File: src/rtl/pipe_ctrl_pkg.sv
// Shared types and constants for the pipeline hazard/memory-access controller.
// Used by pipeline_ctrl and pipe_timeout_cnt.
package pipe_ctrl_pkg;

    typedef enum logic [1:0] {
        ST_IDLE     = 2'd0,
        ST_REQ      = 2'd1,
        ST_WAIT_RSP = 2'd2
    } state_e;

    localparam int unsigned TIMEOUT_DEFAULT = 32'd16;

    // Wide enough for the largest supported TIMEOUT (255).
    localparam int unsigned CNT_W = 32'd8;

endpackage

File: src/rtl/pipe_timeout_cnt.sv
// Outstanding-access age counter; expire fires in the TIMEOUT-th enabled cycle.
// Only instantiated when PIPE_CTRL_TIMEOUT_EN is defined.
module pipe_timeout_cnt
    import pipe_ctrl_pkg::*;
#(
    parameter int unsigned TIMEOUT = TIMEOUT_DEFAULT
) (
    input  logic clk_i,
    input  logic rst_i,
    input  logic clear,
    input  logic enable,
    output logic expire
);

    localparam logic [CNT_W-1:0] LAST_COUNT = CNT_W'(TIMEOUT - 32'd1);

    logic [CNT_W-1:0] cnt_r;

    // Expiry is combinational so the controller can abort in the same cycle.
    always_comb begin
        expire = 1'b0;
        if (enable && (cnt_r == LAST_COUNT)) begin
            expire = 1'b1;
        end else begin
            expire = 1'b0;
        end
    end

    // Age counter: cleared when idle or on expiry, otherwise counts enabled cycles.
    always_ff @(posedge clk_i) begin
        if (rst_i) begin
            cnt_r <= {CNT_W{1'b0}};
        end else if (clear || expire) begin
            cnt_r <= {CNT_W{1'b0}};
        end else if (enable) begin
            cnt_r <= cnt_r + CNT_W'(1);
        end else begin
            cnt_r <= cnt_r;
        end
    end

endmodule

File: src/rtl/pipeline_ctrl.sv
// Pipeline controller: data-memory handshake FSM, stall/flush generation and
// memory-stage forwarding. Optional access timeout under macro PIPE_CTRL_TIMEOUT_EN.
module pipeline_ctrl
    import pipe_ctrl_pkg::*;
#(
    parameter int unsigned DW      = 32,
    parameter int unsigned REGW    = 5,
    parameter int unsigned TIMEOUT = TIMEOUT_DEFAULT
) (
    input  logic            clk_i,
    input  logic            rst_i,
    input  logic            mem_read_m,
    input  logic            mem_write_m,
    input  logic            reg_write_m,
    input  logic [REGW-1:0] rd_m,
    input  logic [REGW-1:0] rs1_e,
    input  logic [REGW-1:0] rs2_e,
    input  logic            br_taken_e,
    input  logic            dmem_gnt_i,
    input  logic            dmem_rvalid_i,
    output logic            dmem_req_o,
    output logic            dmem_we_o,
    output logic            stall_o,
    output logic            flush_o,
    output logic            fwd_a_o,
    output logic            fwd_b_o,
    output logic            err_o
);

    state_e state_r;
    state_e state_nxt_s;
    logic   store_r;
    logic   store_nxt_s;
    logic   pend_r;
    logic   pend_nxt_s;
    logic   req_s;
    logic   we_s;
    logic   stall_s;
    logic   flush_s;
    logic   fwd_a_s;
    logic   fwd_b_s;
    logic   busy_s;
    logic   expire_s;

    assign busy_s = (state_r != ST_IDLE);

`ifdef PIPE_CTRL_TIMEOUT_EN
    logic clear_s;
    assign clear_s = ~busy_s;

    pipe_timeout_cnt #(
        .TIMEOUT (TIMEOUT)
    ) u_timeout_cnt (
        .clk_i  (clk_i),
        .rst_i  (rst_i),
        .clear  (clear_s),
        .enable (busy_s),
        .expire (expire_s)
    );
`else
    assign expire_s = 1'b0;
`endif

    // Handshake FSM: next state and raw request/stall decisions.
    always_comb begin
        state_nxt_s = state_r;
        store_nxt_s = store_r;
        req_s       = 1'b0;
        we_s        = 1'b0;
        stall_s     = 1'b0;
        case (state_r)
            ST_IDLE: begin
                if (mem_write_m || mem_read_m) begin
                    req_s = 1'b1;
                    we_s  = mem_write_m;
                    if (dmem_gnt_i) begin
                        // A granted store completes without stalling the pipe.
                        stall_s     = ~mem_write_m;
                        state_nxt_s = mem_write_m ? ST_IDLE : ST_WAIT_RSP;
                    end else begin
                        stall_s     = 1'b1;
                        state_nxt_s = ST_REQ;
                        store_nxt_s = mem_write_m;
                    end
                end else begin
                    state_nxt_s = ST_IDLE;
                end
            end
            ST_REQ: begin
                if (expire_s) begin
                    state_nxt_s = ST_IDLE;
                end else if (dmem_gnt_i) begin
                    req_s       = 1'b1;
                    we_s        = store_r;
                    stall_s     = ~store_r;
                    state_nxt_s = store_r ? ST_IDLE : ST_WAIT_RSP;
                end else begin
                    req_s   = 1'b1;
                    we_s    = store_r;
                    stall_s = 1'b1;
                end
            end
            ST_WAIT_RSP: begin
                if (expire_s) begin
                    state_nxt_s = ST_IDLE;
                end else if (dmem_rvalid_i) begin
                    state_nxt_s = ST_IDLE;
                end else begin
                    stall_s = 1'b1;
                end
            end
            default: begin
                state_nxt_s = ST_IDLE;
            end
        endcase
    end

    // Branch flushes are deferred while stalled and released on the first free cycle.
    always_comb begin
        flush_s    = (~stall_s) & (br_taken_e | pend_r);
        pend_nxt_s = stall_s & (br_taken_e | pend_r);
    end

    // Forward the memory-stage result when it targets a live source register.
    always_comb begin
        fwd_a_s = 1'b0;
        fwd_b_s = 1'b0;
        if (reg_write_m && (rd_m != {REGW{1'b0}})) begin
            fwd_a_s = (rd_m == rs1_e);
            fwd_b_s = (rd_m == rs2_e);
        end else begin
            fwd_a_s = 1'b0;
            fwd_b_s = 1'b0;
        end
    end

    // Output gating: everything is held low while reset is asserted.
    always_comb begin
        dmem_req_o = 1'b0;
        dmem_we_o  = 1'b0;
        stall_o    = 1'b0;
        flush_o    = 1'b0;
        fwd_a_o    = 1'b0;
        fwd_b_o    = 1'b0;
        err_o      = 1'b0;
        if (rst_i) begin
            dmem_req_o = 1'b0;
        end else begin
            dmem_req_o = req_s;
            dmem_we_o  = we_s;
            stall_o    = stall_s;
            flush_o    = flush_s;
            fwd_a_o    = fwd_a_s;
            fwd_b_o    = fwd_b_s;
            err_o      = expire_s;
        end
    end

    // State, latched access type and pending-flush registers.
    always_ff @(posedge clk_i) begin
        if (rst_i) begin
            state_r <= ST_IDLE;
            store_r <= 1'b0;
            pend_r  <= 1'b0;
        end else begin
            state_r <= state_nxt_s;
            store_r <= store_nxt_s;
            pend_r  <= pend_nxt_s;
        end
    end

endmodule

File: config.mk
export PLATFORM = asap7
export DESIGN_NAME = pipeline_ctrl
export DESIGN_NICKNAME = d
export VERILOG_FILES = /design/src/rtl/pipe_ctrl_pkg.sv /design/src/rtl/pipe_timeout_cnt.sv /design/src/rtl/pipeline_ctrl.sv
export SDC_FILE = /design/constraint.sdc
export NUM_CORES = 1
export LEC_CHECK = 0
export BUFFER_PORTS_ARGS = -buffer_cell BUFx2_ASAP7_75t_R
export CELL_PAD_IN_SITES_DETAIL_PLACEMENT = 0
export CELL_PAD_IN_SITES_GLOBAL_PLACEMENT = 1
export CORE_ASPECT_RATIO = 0.7
export CORE_UTILIZATION = 28
export CORNER = TC
export DETAILED_ROUTE_END_ITERATION = 10
export GPL_ROUTABILITY_DRIVEN = 1
export GPL_TIMING_DRIVEN = 0
export PLACE_DENSITY = 0.81
export SLEW_MARGIN = 0
export SYNTH_ARGS = -nofsm -noshare
export SYNTH_HDL_FRONTEND = slang
export SYNTH_SLANG_ARGS = --single-unit
File: constraint.sdc
# times in ps, capacitances in fF
create_clock -name clk_i -period 180 [get_ports clk_i]
set_input_delay 18 -clock clk_i [delete_from_list [all_inputs] [get_ports clk_i]]
set_output_delay 18 -clock clk_i [all_outputs]
set_load 2 [all_outputs]
; ---- Word-level counts from Yosys, hierarchy flattened
; Index checks and enable logic that the tools add are counted.
[word_totals]
register_bits = 4
output_inout_bits = 7
[classes]
n_eq_ne = 6
mux = 24
bitwise = 7
n_reduce_logical = 6
[ops]
columns = cell, count
row1 = 2-to-1 mux 1 bit, 14
row2 = 2-to-1 mux 2 bit, 6
row3 = equality test 5 bit, 2
row4 = case mux 2 bit (3 select lines), 1
row5 = nonzero test 5 bit, 1
row6 = "inequality test 2 bit, second input constant", 2
row7 = inverter 1 bit, 4
row8 = case mux 1 bit (2 select lines), 2
row9 = case mux 1 bit (3 select lines), 1
row10 = AND reduction 3 bit, 1
row11 = AND 1 bit, 2
row12 = "equality test 2 x 1 -> 1 bit, second input constant", 1
row13 = "equality test 2 bit, second input constant", 1
row14 = logical NOT 2 bit, 1
row15 = AND reduction 2 bit, 1
row16 = logical AND 1 bit, 1
row17 = logical OR 1 bit, 1
row18 = bitwise OR 1 bit, 1

; ---- Depth between registers and ports, before layout
; Gate-level depths: netlist (run 1).
[depth]
depth_word = 7
ltp_mapped = 5
ltp_nobuf = 4

; ---- Worst setup path before layout (run 1)
; OpenSTA, ideal clock, no wires.
[synth_timing]
path_type = reg2reg
startpoint = reg state_r[0]
endpoint = reg pend_r
arrival_ps = 162.4
required_ps = 159.9
setup_slack_ps = -2.6
stages_incl_launch_ff = 5
path_buffers = 0
period_less_slack_ps = 182.6
path_cell_list = DFFHQNx1 INVx2 OR3x1 OAI21x1 OA211x2
[synth_via]
elab_chain_cells = 3
word_cells_on_any_way = 5
[synth_lines]
columns = item, line
row1 = "start, declared", pipeline_ctrl.sv:30  ; state_e state_r;
row2 = "start signal, assigned", pipeline_ctrl.sv:166  ; state_r <= state_nxt_s;
row3 = equality test 2 bit (tied with other cells), pipeline_ctrl.sv:71  ; case (state_r)
row4 = case mux 1 bit (3 select lines) (*), pipeline_ctrl.sv:71
row5 = AND 1 bit (*), pipeline_ctrl.sv:121  ; pend_nxt_s = stall_s & (br_taken_e | pend_r);
row6 = "end signal, assigned", pipeline_ctrl.sv:168  ; pend_r <= pend_nxt_s;
row7 = "end, declared", pipeline_ctrl.sv:34  ; logic pend_r;
; Mark *: on every way between the ends. The rest lies on a longest branch, timed or not.
; A chain may end at the register's enable or synchronous reset.

; ---- Worst setup path in the final report (run 1)
[layout_timing]
startpoint = reg state_r[0]
endpoint = out stall_o
[layout_via]
elab_chain_cells = 3
word_cells_on_any_way = 5
[layout_lines]
columns = item, line
row1 = equality test 2 bit (tied with other cells), pipeline_ctrl.sv:71
row2 = case mux 1 bit (3 select lines) (*), pipeline_ctrl.sv:71
row3 = 2-to-1 mux 1 bit (*), pipeline_ctrl.sv:146  ; if (rst_i) begin
row4 = "end, declared", pipeline_ctrl.sv:23  ; output logic stall_o,
; Marks and branches as above.

==> summary.txt, run 1 <==
Setup path
  • Worst-case reg-to-reg path depth: 5
  • Required time worst endpoint: approximately 160 ps
  • Buffers and inverters on the worst path: 2
  • WS Path Type: reg -> out
  • Startpoint Class: register
  • Critical path's slowest cell: DFFHQNx1
  • Critical Path, Cell by Cell: INVx2, OR3x1, OAI21x1, OA21x2, BUFx6f
  • FF-to-FF End: state_r[1]
  • CP Max Fanout: 3
  • Arr. time, crit path: about 210 ps
  • Slowest stage delay, CP: between 60 and 70 ps
  • Critical path origin: state_r[0]
  • Reg-to-reg startpoint: state_r[0]
  • Crit path depth: 5
  • FF-to-FF setup slack: -7 ps
  • Setup crit end kind: primary output
  • Worst setup path end: stall_o
  • Critical path's top delay family: flip-flops

Finish
  • # diodes: 0
  • Layout cell share with drive strength beyond 1: roughly two thirds
  • Number of nets in the layout: around 110
  • Area of the multi-input gates: around 4.7 um2
  • P&R area growth vs syn: 56.4%
  • Commonest non-fill, non-tap cell in the layout: BUFx2
  • Final Non-Filler Cells: about 120
  • Storage cell area: approximately 1.2 um2
  • Commonest non-fill, non-tap cells in the layout: BUFx2 (28), XNOR2x2 (10), AND3x1 (6), BUFx3 (6), NAND2x1 (5)
  • Filler Cells Inserted: 129

Clock tree
  • CTS Buffer Depth: 2
  • Cts hold-fix bufs: 0
  • H-tree Lvls: 1
  • Worst-Skew Late Latency: roughly 35 ps
  • CTS tree: done
  • CTS Sinks: 4
  • CTS clk-pin slew, worst paths: between 9 and 10 ps
  • Num CTS Buffers: 3
  • CTS root buffer: BUFx2

GRT
  • Total GRT Usage: 4.45%
  • GR Overflow Total: 0
  • Global-route wire length before repair: between 200 and 250 um
  • Vias in the first global route: between 600 and 700
  • Largest net degree at the start of global routing: 9

Pwr
  • PwrDens: about 11000 nW/um2
  • Leak Pwr: 8.98 nW
  • Overall Power: 0.109 mW
  • IR drop worst, VDD: 0.00402 V

Floorplan
  • # IOs: 30
  • Die ar.: 46.7 um2
  • Die H: approximately 6 um
  • Starting density of the core: ~30%
  • FP Rows: 14
  • Die W: between 7 and 8 um
  • Core area: 21.6 um2

Synth
  • Post-synthesis sequential area ratio: 18.0%
  • Syn Inst Count: between 50 and 60
  • Synth cell types: 23
  • Post-synthesis register bit count: 4
  • Syn avg cell area: about 0.12 um2
  • Net Count, Synth: just under 80
  • Syn. warnings: 1
  • Area of the mapped netlist: 6.49 um2

Routing
  • DR WL/cell: 1.25 um
  • Routed Antenna Nets: 0
  • Vias/cell: 5.03
  • First-pass detailed-route iteration total: 2
  • Wirelength, routed: 146 um
  • # DRC: 0
  • Via count: just under 600
  • Initial DRC Count: 10

Run status
  • Failing checks: negative setup slack
  • Outcome: finished with violations

STA
  • RSZ-0062 raised after global routing: true
  • Final Hold Vio Count: 0
  • Clk_skew: roughly 1.1 ps
  • Setup ws final: -45.5 ps
  • Fin. max-slew vios: 0
  • Slew @ Worst Pin: 46.6 ps
  • Crit path time final: 226 ps
  • Final worst path period share: 125%
  • Slew headroom: 85.4%
  • Worst hold slack: 19.7 ps
  • F_max: 4430 MHz
  • Final setup vio count: 6

Hold path
  • Worst hold start: dmem_gnt_i
  • Worst Hold Class: in -> reg

Place
  • Cells after DPL: 110
  • Port buffer count: 28
  • Final HPWL DP: between 100 and 150 um
  • Final Wtd Congestion: 0.464

Run
  • Max-Cap Viols: 0
metrics by stage:
step | util (%) | TNS (ps) | setup WS (ps) | instance area (um2)
2_1_floorplan | - | -2.49 | -2.42 | 6.49
3_3_place_gp | 43.2 | -56.7 | -25.7 | 9.35
3_5_place_dp | 43.2 | -52.5 | -24.2 | 9.35
4_1_cts | 45.6 | -141 | -45.5 | 9.86
5_1_grt | 46.9 | -196 | -53.2 | 10.1
6_report | 46.9 | -160 | -45.5 | 10.1
per-layer routing:
metal	track usage, %	wire length, um	vias to the layer above	share of wire, %
M1	-	-	252	-
M2	8.98	53	272	36
M3	5.99	53	40	36
M4	3.42	18	25	12
M5	4.26	21	0	14
M6	0	0	0	0
M7	0	0	-	0
where the power goes:
part	internal, mW	total (mW)	switching, mW
logic	0.0311	0.0505	0.0195
registers	0.0290	0.0305	0.00150
clock network	0.0168	0.0277	0.0110
total	0.0769	0.109	0.0319
what timing repair did:
action | in CTS | in global routing
resized for setup | 5 | 2
setup buffers | 4 | 3
pin swaps | 5 | 3
gates cloned | 0 | 0
setup endpoints to repair | 5 | 5
registers in the layout (all words and copies together), names as in the netlist:
name	cells
state_r	2
pend_r	1
store_r	1
cell usage after synthesis (all sizes together):
cell type  number  share of area, %
AND2            3               4.9
AND3            6               8.1
AND4            3               4.7
AO21            1               1.3
AOI21           1               1.8
BUF             3               4.3
DFFHQN          4                18
INV             5               4.0
NAND2           5               6.7
NOR2            1               1.3
NOR3            1               2.5
OA21            3               4.7
OA211           3               5.4
OAI21           2               3.6
OR3             1               1.3
OR5             1               1.8
TIELO           1              0.67
XNOR2          10                25
kinds of logic (layout without fill, tap and decap cells):
| group | count (synthesis) | in the layout | synth area share, % |
|---|---|---|---|
| other | 1 | 1 | 0.674 |
| AND/OR/NAND/NOR | 21 | 21 | 31.5 |
| XOR/XNOR | 10 | 10 | 24.7 |
| flip-flops | 4 | 4 | 18.0 |
| buffers and inverters | 8 | 43 | 8.31 |
| AO/OA/AOI/OAI | 10 | 10 | 16.9 |
worst min-delay path: cells and delay by family:
kind          cells  cell delay (ps)
buf+inv           2               28
simple gates      1               20
cell type report:
class,instances,area share [%]
clock buffers,3,2.16
inverters,5,2.59
tie cells,1,0.431
well taps,28,8.05
flip-flops and latches,4,11.5
multi-input cells,41,46.7
plain buffers,2,1.87
repair buffers,33,26.7
how the worst min path moves through the flow:
stage	end	cells after the start	slack (ps)
floorplan	state_r[0]	2	31
global placement	state_r[0]	3	57
detailed placement	state_r[0]	3	57
CTS	state_r[0]	3	19
global route	state_r[0]	3	19
finish	state_r[0]	3	20
Power figures use the tool's default switching activity.
==> inputs of run 2 (changes only) <==
--- a/config.mk
+++ b/config.mk
@@ -8,13 +8,12 @@
 export BUFFER_PORTS_ARGS = -buffer_cell BUFx2_ASAP7_75t_R
 export CELL_PAD_IN_SITES_DETAIL_PLACEMENT = 0
 export CELL_PAD_IN_SITES_GLOBAL_PLACEMENT = 1
-export CORE_ASPECT_RATIO = 0.7
-export CORE_UTILIZATION = 28
+export CORE_UTILIZATION = 33
 export CORNER = TC
 export DETAILED_ROUTE_END_ITERATION = 10
 export GPL_ROUTABILITY_DRIVEN = 1
 export GPL_TIMING_DRIVEN = 0
-export PLACE_DENSITY = 0.81
+export PLACE_DENSITY = 0.88
 export SLEW_MARGIN = 0
 export SYNTH_ARGS = -nofsm -noshare
 export SYNTH_HDL_FRONTEND = slang
==> constraint.sdc (replaced) <==
# times in ps, capacitances in fF
create_clock -name clk_i -period 280 [get_ports clk_i]
set_input_delay 28 -clock clk_i [delete_from_list [all_inputs] [get_ports clk_i]]
set_output_delay 28 -clock clk_i [all_outputs]
set_load 2 [all_outputs]
==> run 2 against run 1 <==
Net effect: register-to-register slack better by 99 ps; sequential power down 35%; sequential cell count is the same; die area decreased by 11%; highest routed layer unchanged; critical endpoint unchanged; critical path depth unchanged; design area fell by 4.6%; wire length up 0.68%; count of clock-buffer cells in the layout unchanged; the flow now finishes without violations.
==> summary.txt, run 2 (synthesis gave the netlist of run 1 again) <==
Run status
  • Outcome: finished clean

Pwr
  • Internal power: 0.0468 mW
  • Comb power frac: ~44%
  • Overall Power: ~0.066 mW
  • IR drop worst, VDD: 0.00297 V
  • Leak Pwr: between 7 and 8 nW
  • Clock power share: between 20% and 30%
  • PwrDens: approximately 6800 nW/um2
  • Sw Share: 29.1%
  • Sequential power share: approximately 30%
  • Switching pwr: between 0.015 and 0.02 mW

Place
  • Final Wtd Congestion: between 0.4 and 0.5
  • Port buffer count: 28
  • Placed cell area: 9.46 um2
  • Final HPWL DP: ~130 um
  • Pre-CTS setup slack: about 64 ps

STA
  • RSZ-0062 raised after global routing: false
  • Final worst path period share: 90.2%
  • Clk_skew: 1.30 ps
  • Worst hold slack: approximately 30 ps
  • F_max: 3960 MHz
  • Final Hold Vio Count: 0
  • Slew @ Worst Pin: ~53 ps
  • Setup ws final: 27.4 ps
  • Final setup vio count: 0
  • Setup TNS: 0 ps
  • Crit path time final: 253 ps
  • Slew headroom: a little over four fifths
  • Fin. max-slew vios: 0

Routing
  • Wirelength, routed: between 100 and 150 um
  • Routed Antenna Nets: 0
  • First-pass detailed-route iteration total: 3
  • Via count: 556
  • Vias/cell: roughly 4.8
  • Initial DRC Count: 2
  • DR WL/cell: roughly 1.3 um
  • # DRC: 0

Setup path
  • Setup crit end kind: primary output
  • Slowest stage delay, CP: a little under 70 ps
  • Required time worst endpoint: around 250 ps
  • Critical Path, Cell by Cell: INVx2, OR3x1, OAI21x1, OA21x2, BUFx2
  • WS Path Type: reg -> out
  • CP Max Fanout: 5
  • Critical path's slowest cell: DFFHQNx1
  • Arr. time, crit path: about 220 ps
  • Startpoint Class: register

Finish
  • # diodes: 0
  • Max FFs per register: 2
  • Number of nets in the layout: 110
  • Register name with the most flops: state_r
  • Layout cell share with drive strength beyond 1: between 60 and 70%
  • Commonest non-fill, non-tap cells in the layout: BUFx2 (32), XNOR2x2 (10), AND3x1 (6), NAND2x1 (5), DFFHQNx1 (4)
  • Biggest regs: state_r (2), pend_r (1), store_r (1)
  • Finished Cell Area: a little under 10 um2
  • P&R area growth vs syn: 49.2%
  • Commonest non-fill, non-tap cell in the layout: BUFx2

Clock tree
  • CTS clk-pin slew, worst paths: between 8 and 9 ps
  • Cts hold-fix bufs: 0
  • Resized Gates After CTS: 0
  • CTS Sinks: 4
  • Post-CTS Setup Bufs: 0
  • Num CTS Buffers: 3
  • CTS root buffer: BUFx2
  • CTS tree: done
  • H-tree Lvls: 1
  • CTS Buffer Depth: 2
  • Worst-Skew Late Latency: ~34 ps

Floorplan
  • Die W: 6.43 um
  • Starting density of the core: between 30 and 40%
  • # IOs: 30
  • Die H: roughly 6.4 um
  • FP Rows: 16
  • Die ar.: around 41 um2
  • Core area: 18.9 um2

Hold path
  • Worst Hold Class: in -> reg

GRT
  • Largest net degree at the start of global routing: 9
  • Global-route wire length before repair: roughly 250 um
  • GR Overflow Total: 0
  • Total GRT Usage: 4.79%
  • Vias in the first global route: roughly 590

Run
  • Max-Cap Viols: 0
## run 2: changes by cell type in the layout (fill, tap and decap cells not counted)
cell,previous run,this run
BUFx2,28,32
BUFx3,6,1
BUFx6f,3,0
## run 2: worst max-delay path, delay by kind of cell, from the launching register on
| kind | cells | cell delay [ps] |
|---|---|---|
| and+or+nand+nor | 1 | 40 |
| buffers and inverters | 2 | 38 |
| DFF | 1 | 68 |
| AOI/OAI and AO/OA | 2 | 43 |
## run 2: power groups by stage
stage                     logic (mW)  registers (mW)  clock network, mW
after floorplan               0.0194          0.0201                  0
after global placement        0.0289          0.0202                  0
after detailed placement      0.0291          0.0202                  0
after CTS                     0.0292          0.0199             0.0173
after global routing          0.0305          0.0199             0.0183
final                         0.0290          0.0199             0.0170
## run 2: area by class of cell
class                   instances  area (um2)
fillers                       126        9.21
multi-input cells              41        4.74
repair buffers                 28        2.04
flip-flops and latches          4        1.17
well taps                      32       0.933
plain buffers                   3       0.277
inverters                       5       0.262
clock buffers                   3       0.219
tie cells                       1      0.0437
## run 2: metrics by stage
| stage | utilization, % | std cells |
|---|---|---|
| 4_1_cts | 51.2 | 117 |
| 6_report | 51.2 | 117 |
| 3_3_place_gp | 50.1 | 114 |
| 5_1_grt | 51.2 | 117 |
| 2_1_floorplan | - | 54 |
| 3_5_place_dp | 50.1 | 114 |
## run 2: path summary, 6_finish.rpt
| path | from | to | slack [ps] | cells after the start |
|---|---|---|---|---|
| max | state_r[0] | stall_o | 27 | 5 |
| min | dmem_gnt_i | state_r[0] | 31 | 3 |
| max reg2reg | state_r[0] | pend_r | 92 | 4 |
| min reg2reg | store_r | store_r | 81 | 2 |
## run 2: layer usage
metal	up-vias	routed length [um]	global-route usage, %
M7	-	0	0
M5	0	6	1.76
M4	10	19	2.73
M2	260	61	10.7
M1	244	-	-
M3	42	59	8.42
M6	0	0	0
==> inputs of run 3 (changes only) <==
--- a/config.mk
+++ b/config.mk
@@ -5,6 +5,7 @@
 export SDC_FILE = /design/constraint.sdc
 export NUM_CORES = 1
 export LEC_CHECK = 0
+export ABC_AREA = 0
 export BUFFER_PORTS_ARGS = -buffer_cell BUFx2_ASAP7_75t_R
 export CELL_PAD_IN_SITES_DETAIL_PLACEMENT = 0
 export CELL_PAD_IN_SITES_GLOBAL_PLACEMENT = 1
@@ -14,6 +15,7 @@
 export GPL_ROUTABILITY_DRIVEN = 1
 export GPL_TIMING_DRIVEN = 0
 export PLACE_DENSITY = 0.88
+export RECOVER_POWER = 25
 export SLEW_MARGIN = 0
 export SYNTH_ARGS = -nofsm -noshare
 export SYNTH_HDL_FRONTEND = slang
==> run 3 against run 2 <==
Net effect: setup slack barely moved; largest power group unchanged; clock skew unchanged; design area is 0.60% lower.
==> summary.txt, run 3 (synthesis gave the netlist of run 1 again) <==
STA
  • RSZ-0062 raised after global routing: false
  • Slew headroom: 83.6%
  • F_max: approximately 4000 MHz
  • Final Hold Vio Count: 0
  • Worst hold slack: just over 30 ps
  • Final setup vio count: 0
  • Final worst path period share: 90.2%
  • Setup TNS: 0 ps
  • Slew @ Worst Pin: about 53 ps
  • Fin. max-slew vios: 0
  • Clk_skew: about 1.3 ps
  • Crit path time final: 253 ps

Finish
  • Register name with the most flops: state_r
  • P&R area growth vs syn: 48.3%
  • Commonest non-fill, non-tap cell in the layout: BUFx2
  • Biggest regs: state_r (2), pend_r (1), store_r (1)
  • Number of nets in the layout: between 100 and 150
  • Final core occ: about half
  • Layout cell share with drive strength beyond 1: between 60 and 70%
  • Commonest non-fill, non-tap cells in the layout: BUFx2 (34), XNOR2x2 (10), AND3x1 (6), NAND2x1 (5), DFFHQNx1 (4)
  • # diodes: 0
  • Max FFs per register: 2
  • Final Non-Filler Cells: 117

Setup path
  • WS Path Type: reg -> out
  • Startpoint Class: register
  • CP Max Fanout: 5
  • Setup crit end kind: primary output
  • Required time worst endpoint: around 250 ps
  • Arr. time, crit path: 225 ps

GRT
  • Global-route wire length before repair: roughly 250 um
  • Total GRT Usage: 4.79%
  • Vias in the first global route: about 600
  • GR Overflow Total: 0
  • Largest net degree at the start of global routing: 9

Clock tree
  • CTS root buffer: BUFx2
  • Resized Gates After CTS: 0
  • Post-CTS Setup Bufs: 0
  • Cts hold-fix bufs: 0
  • H-tree Lvls: 1
  • CTS Sinks: 4
  • CTS tree: done
  • Num CTS Buffers: 3
  • Worst-Skew Late Latency: ~34 ps
  • CTS clk-pin slew, worst paths: approximately 9.0 ps
  • CTS Buffer Depth: 2

Pwr
  • Sw Share: 29.2%
  • Switching pwr: about 0.019 mW
  • Comb power frac: 43.8%
  • Sequential power share: between 30% and 40%
  • Clock power share: around a quarter
  • Internal power: approximately 0.046 mW
  • PwrDens: 6820 nW/um2
  • Leak Pwr: between 7 and 8 nW
  • IR drop worst, VDD: about 0.0030 V

Routing
  • Via count: around 560
  • DRT M2 WL: a little over 60 um
  • Vias/cell: roughly 4.8
  • Routed Antenna Nets: 0
  • # DRC: 0
  • DR WL/cell: 1.26 um
  • First-pass detailed-route iteration total: 3
  • DR WL M3: about 59 um
  • Wirelength, routed: between 100 and 150 um
  • Initial DRC Count: 1
  • DR WL M4: 19 um

Run status
  • Outcome: finished clean

Floorplan
  • Die ar.: 41.4 um2
  • # IOs: 30
  • Die H: about 6.4 um
  • Starting density of the core: about a third
  • Die W: about 6.4 um
  • FP Rows: 16
  • Core area: around 19 um2

Hold path
  • Worst Hold Class: in -> reg

Run
  • Max-Cap Viols: 0

Place
  • Cells after DPL: 114
  • Port buffer count: 28
  • Final Wtd Congestion: 0.467
  • Final HPWL DP: ~130 um
## run 3: cell count changes in the layout (fill, tap and decap cells not counted)
cell    delta
BUFx3      -1
BUFx4f     -1
BUFx2      +2
## run 3: final timing paths
path / from / to / slack, ps / depth (start not counted)
hold / removal: dmem_gnt_i / state_r[0] / 31 / 3
setup reg to reg: state_r[0] / pend_r / 92 / 4
setup / recovery: state_r[0] / stall_o / 27 / 5
hold reg to reg: store_r / store_r / 81 / 2
## run 3: stage by stage
| stage | power (mW) | cell area (um2) | worst slack, ps |
|---|---|---|---|
| 2_1_floorplan | 0.0395 | 6.49 | 90.3 |
| 3_3_place_gp | 0.0491 | 9.46 | 64.7 |
| 3_5_place_dp | 0.0493 | 9.46 | 63.7 |
| 4_1_cts | 0.0664 | 9.68 | 26.7 |
| 5_1_grt | 0.0683 | 9.62 | 19.0 |
| 6_report | 0.0656 | 9.62 | 27.3 |
## run 3: area by class of cell
type | instances | area, um2
Tie cell | 1 | 0.0437
Fill cell | 128 | 9.27
Buffer | 3 | 0.219
Multi-Input combinational cell | 41 | 4.74
Clock buffer | 3 | 0.219
Inverter | 5 | 0.262
Tap cell | 32 | 0.933
Timing Repair Buffer | 28 | 2.04
Sequential cell | 4 | 1.17
## run 3: per-layer routing
| metal | GRT usage, % | vias up | part of all wire (%) |
|---|---|---|---|
| M6 | 0 | 0 | 0 |
| M5 | 1.76 | 0 | 4.1 |
| M7 | 0 | - | 0 |
| M4 | 2.73 | 10 | 13 |
| M3 | 8.42 | 42 | 40 |
| M2 | 10.7 | 261 | 41 |
| M1 | - | 244 | - |
## run 3: worst max-delay path: stages (launching register included)
cell and delay, ps:
DFFHQNx1 68, INVx2 18, OR3x1 40, OAI21x1 16
OA21x2 26, BUFx2 20
## run 3: power groups by stage
stage          registers (mW)  logic, mW  clock network (mW)
2_1_floorplan          0.0201     0.0194                   0
3_3_place_gp           0.0202     0.0289                   0
3_5_place_dp           0.0202     0.0291                   0
4_1_cts                0.0199     0.0292              0.0173
5_1_grt                0.0199     0.0302              0.0183
6_report               0.0198     0.0287              0.0170
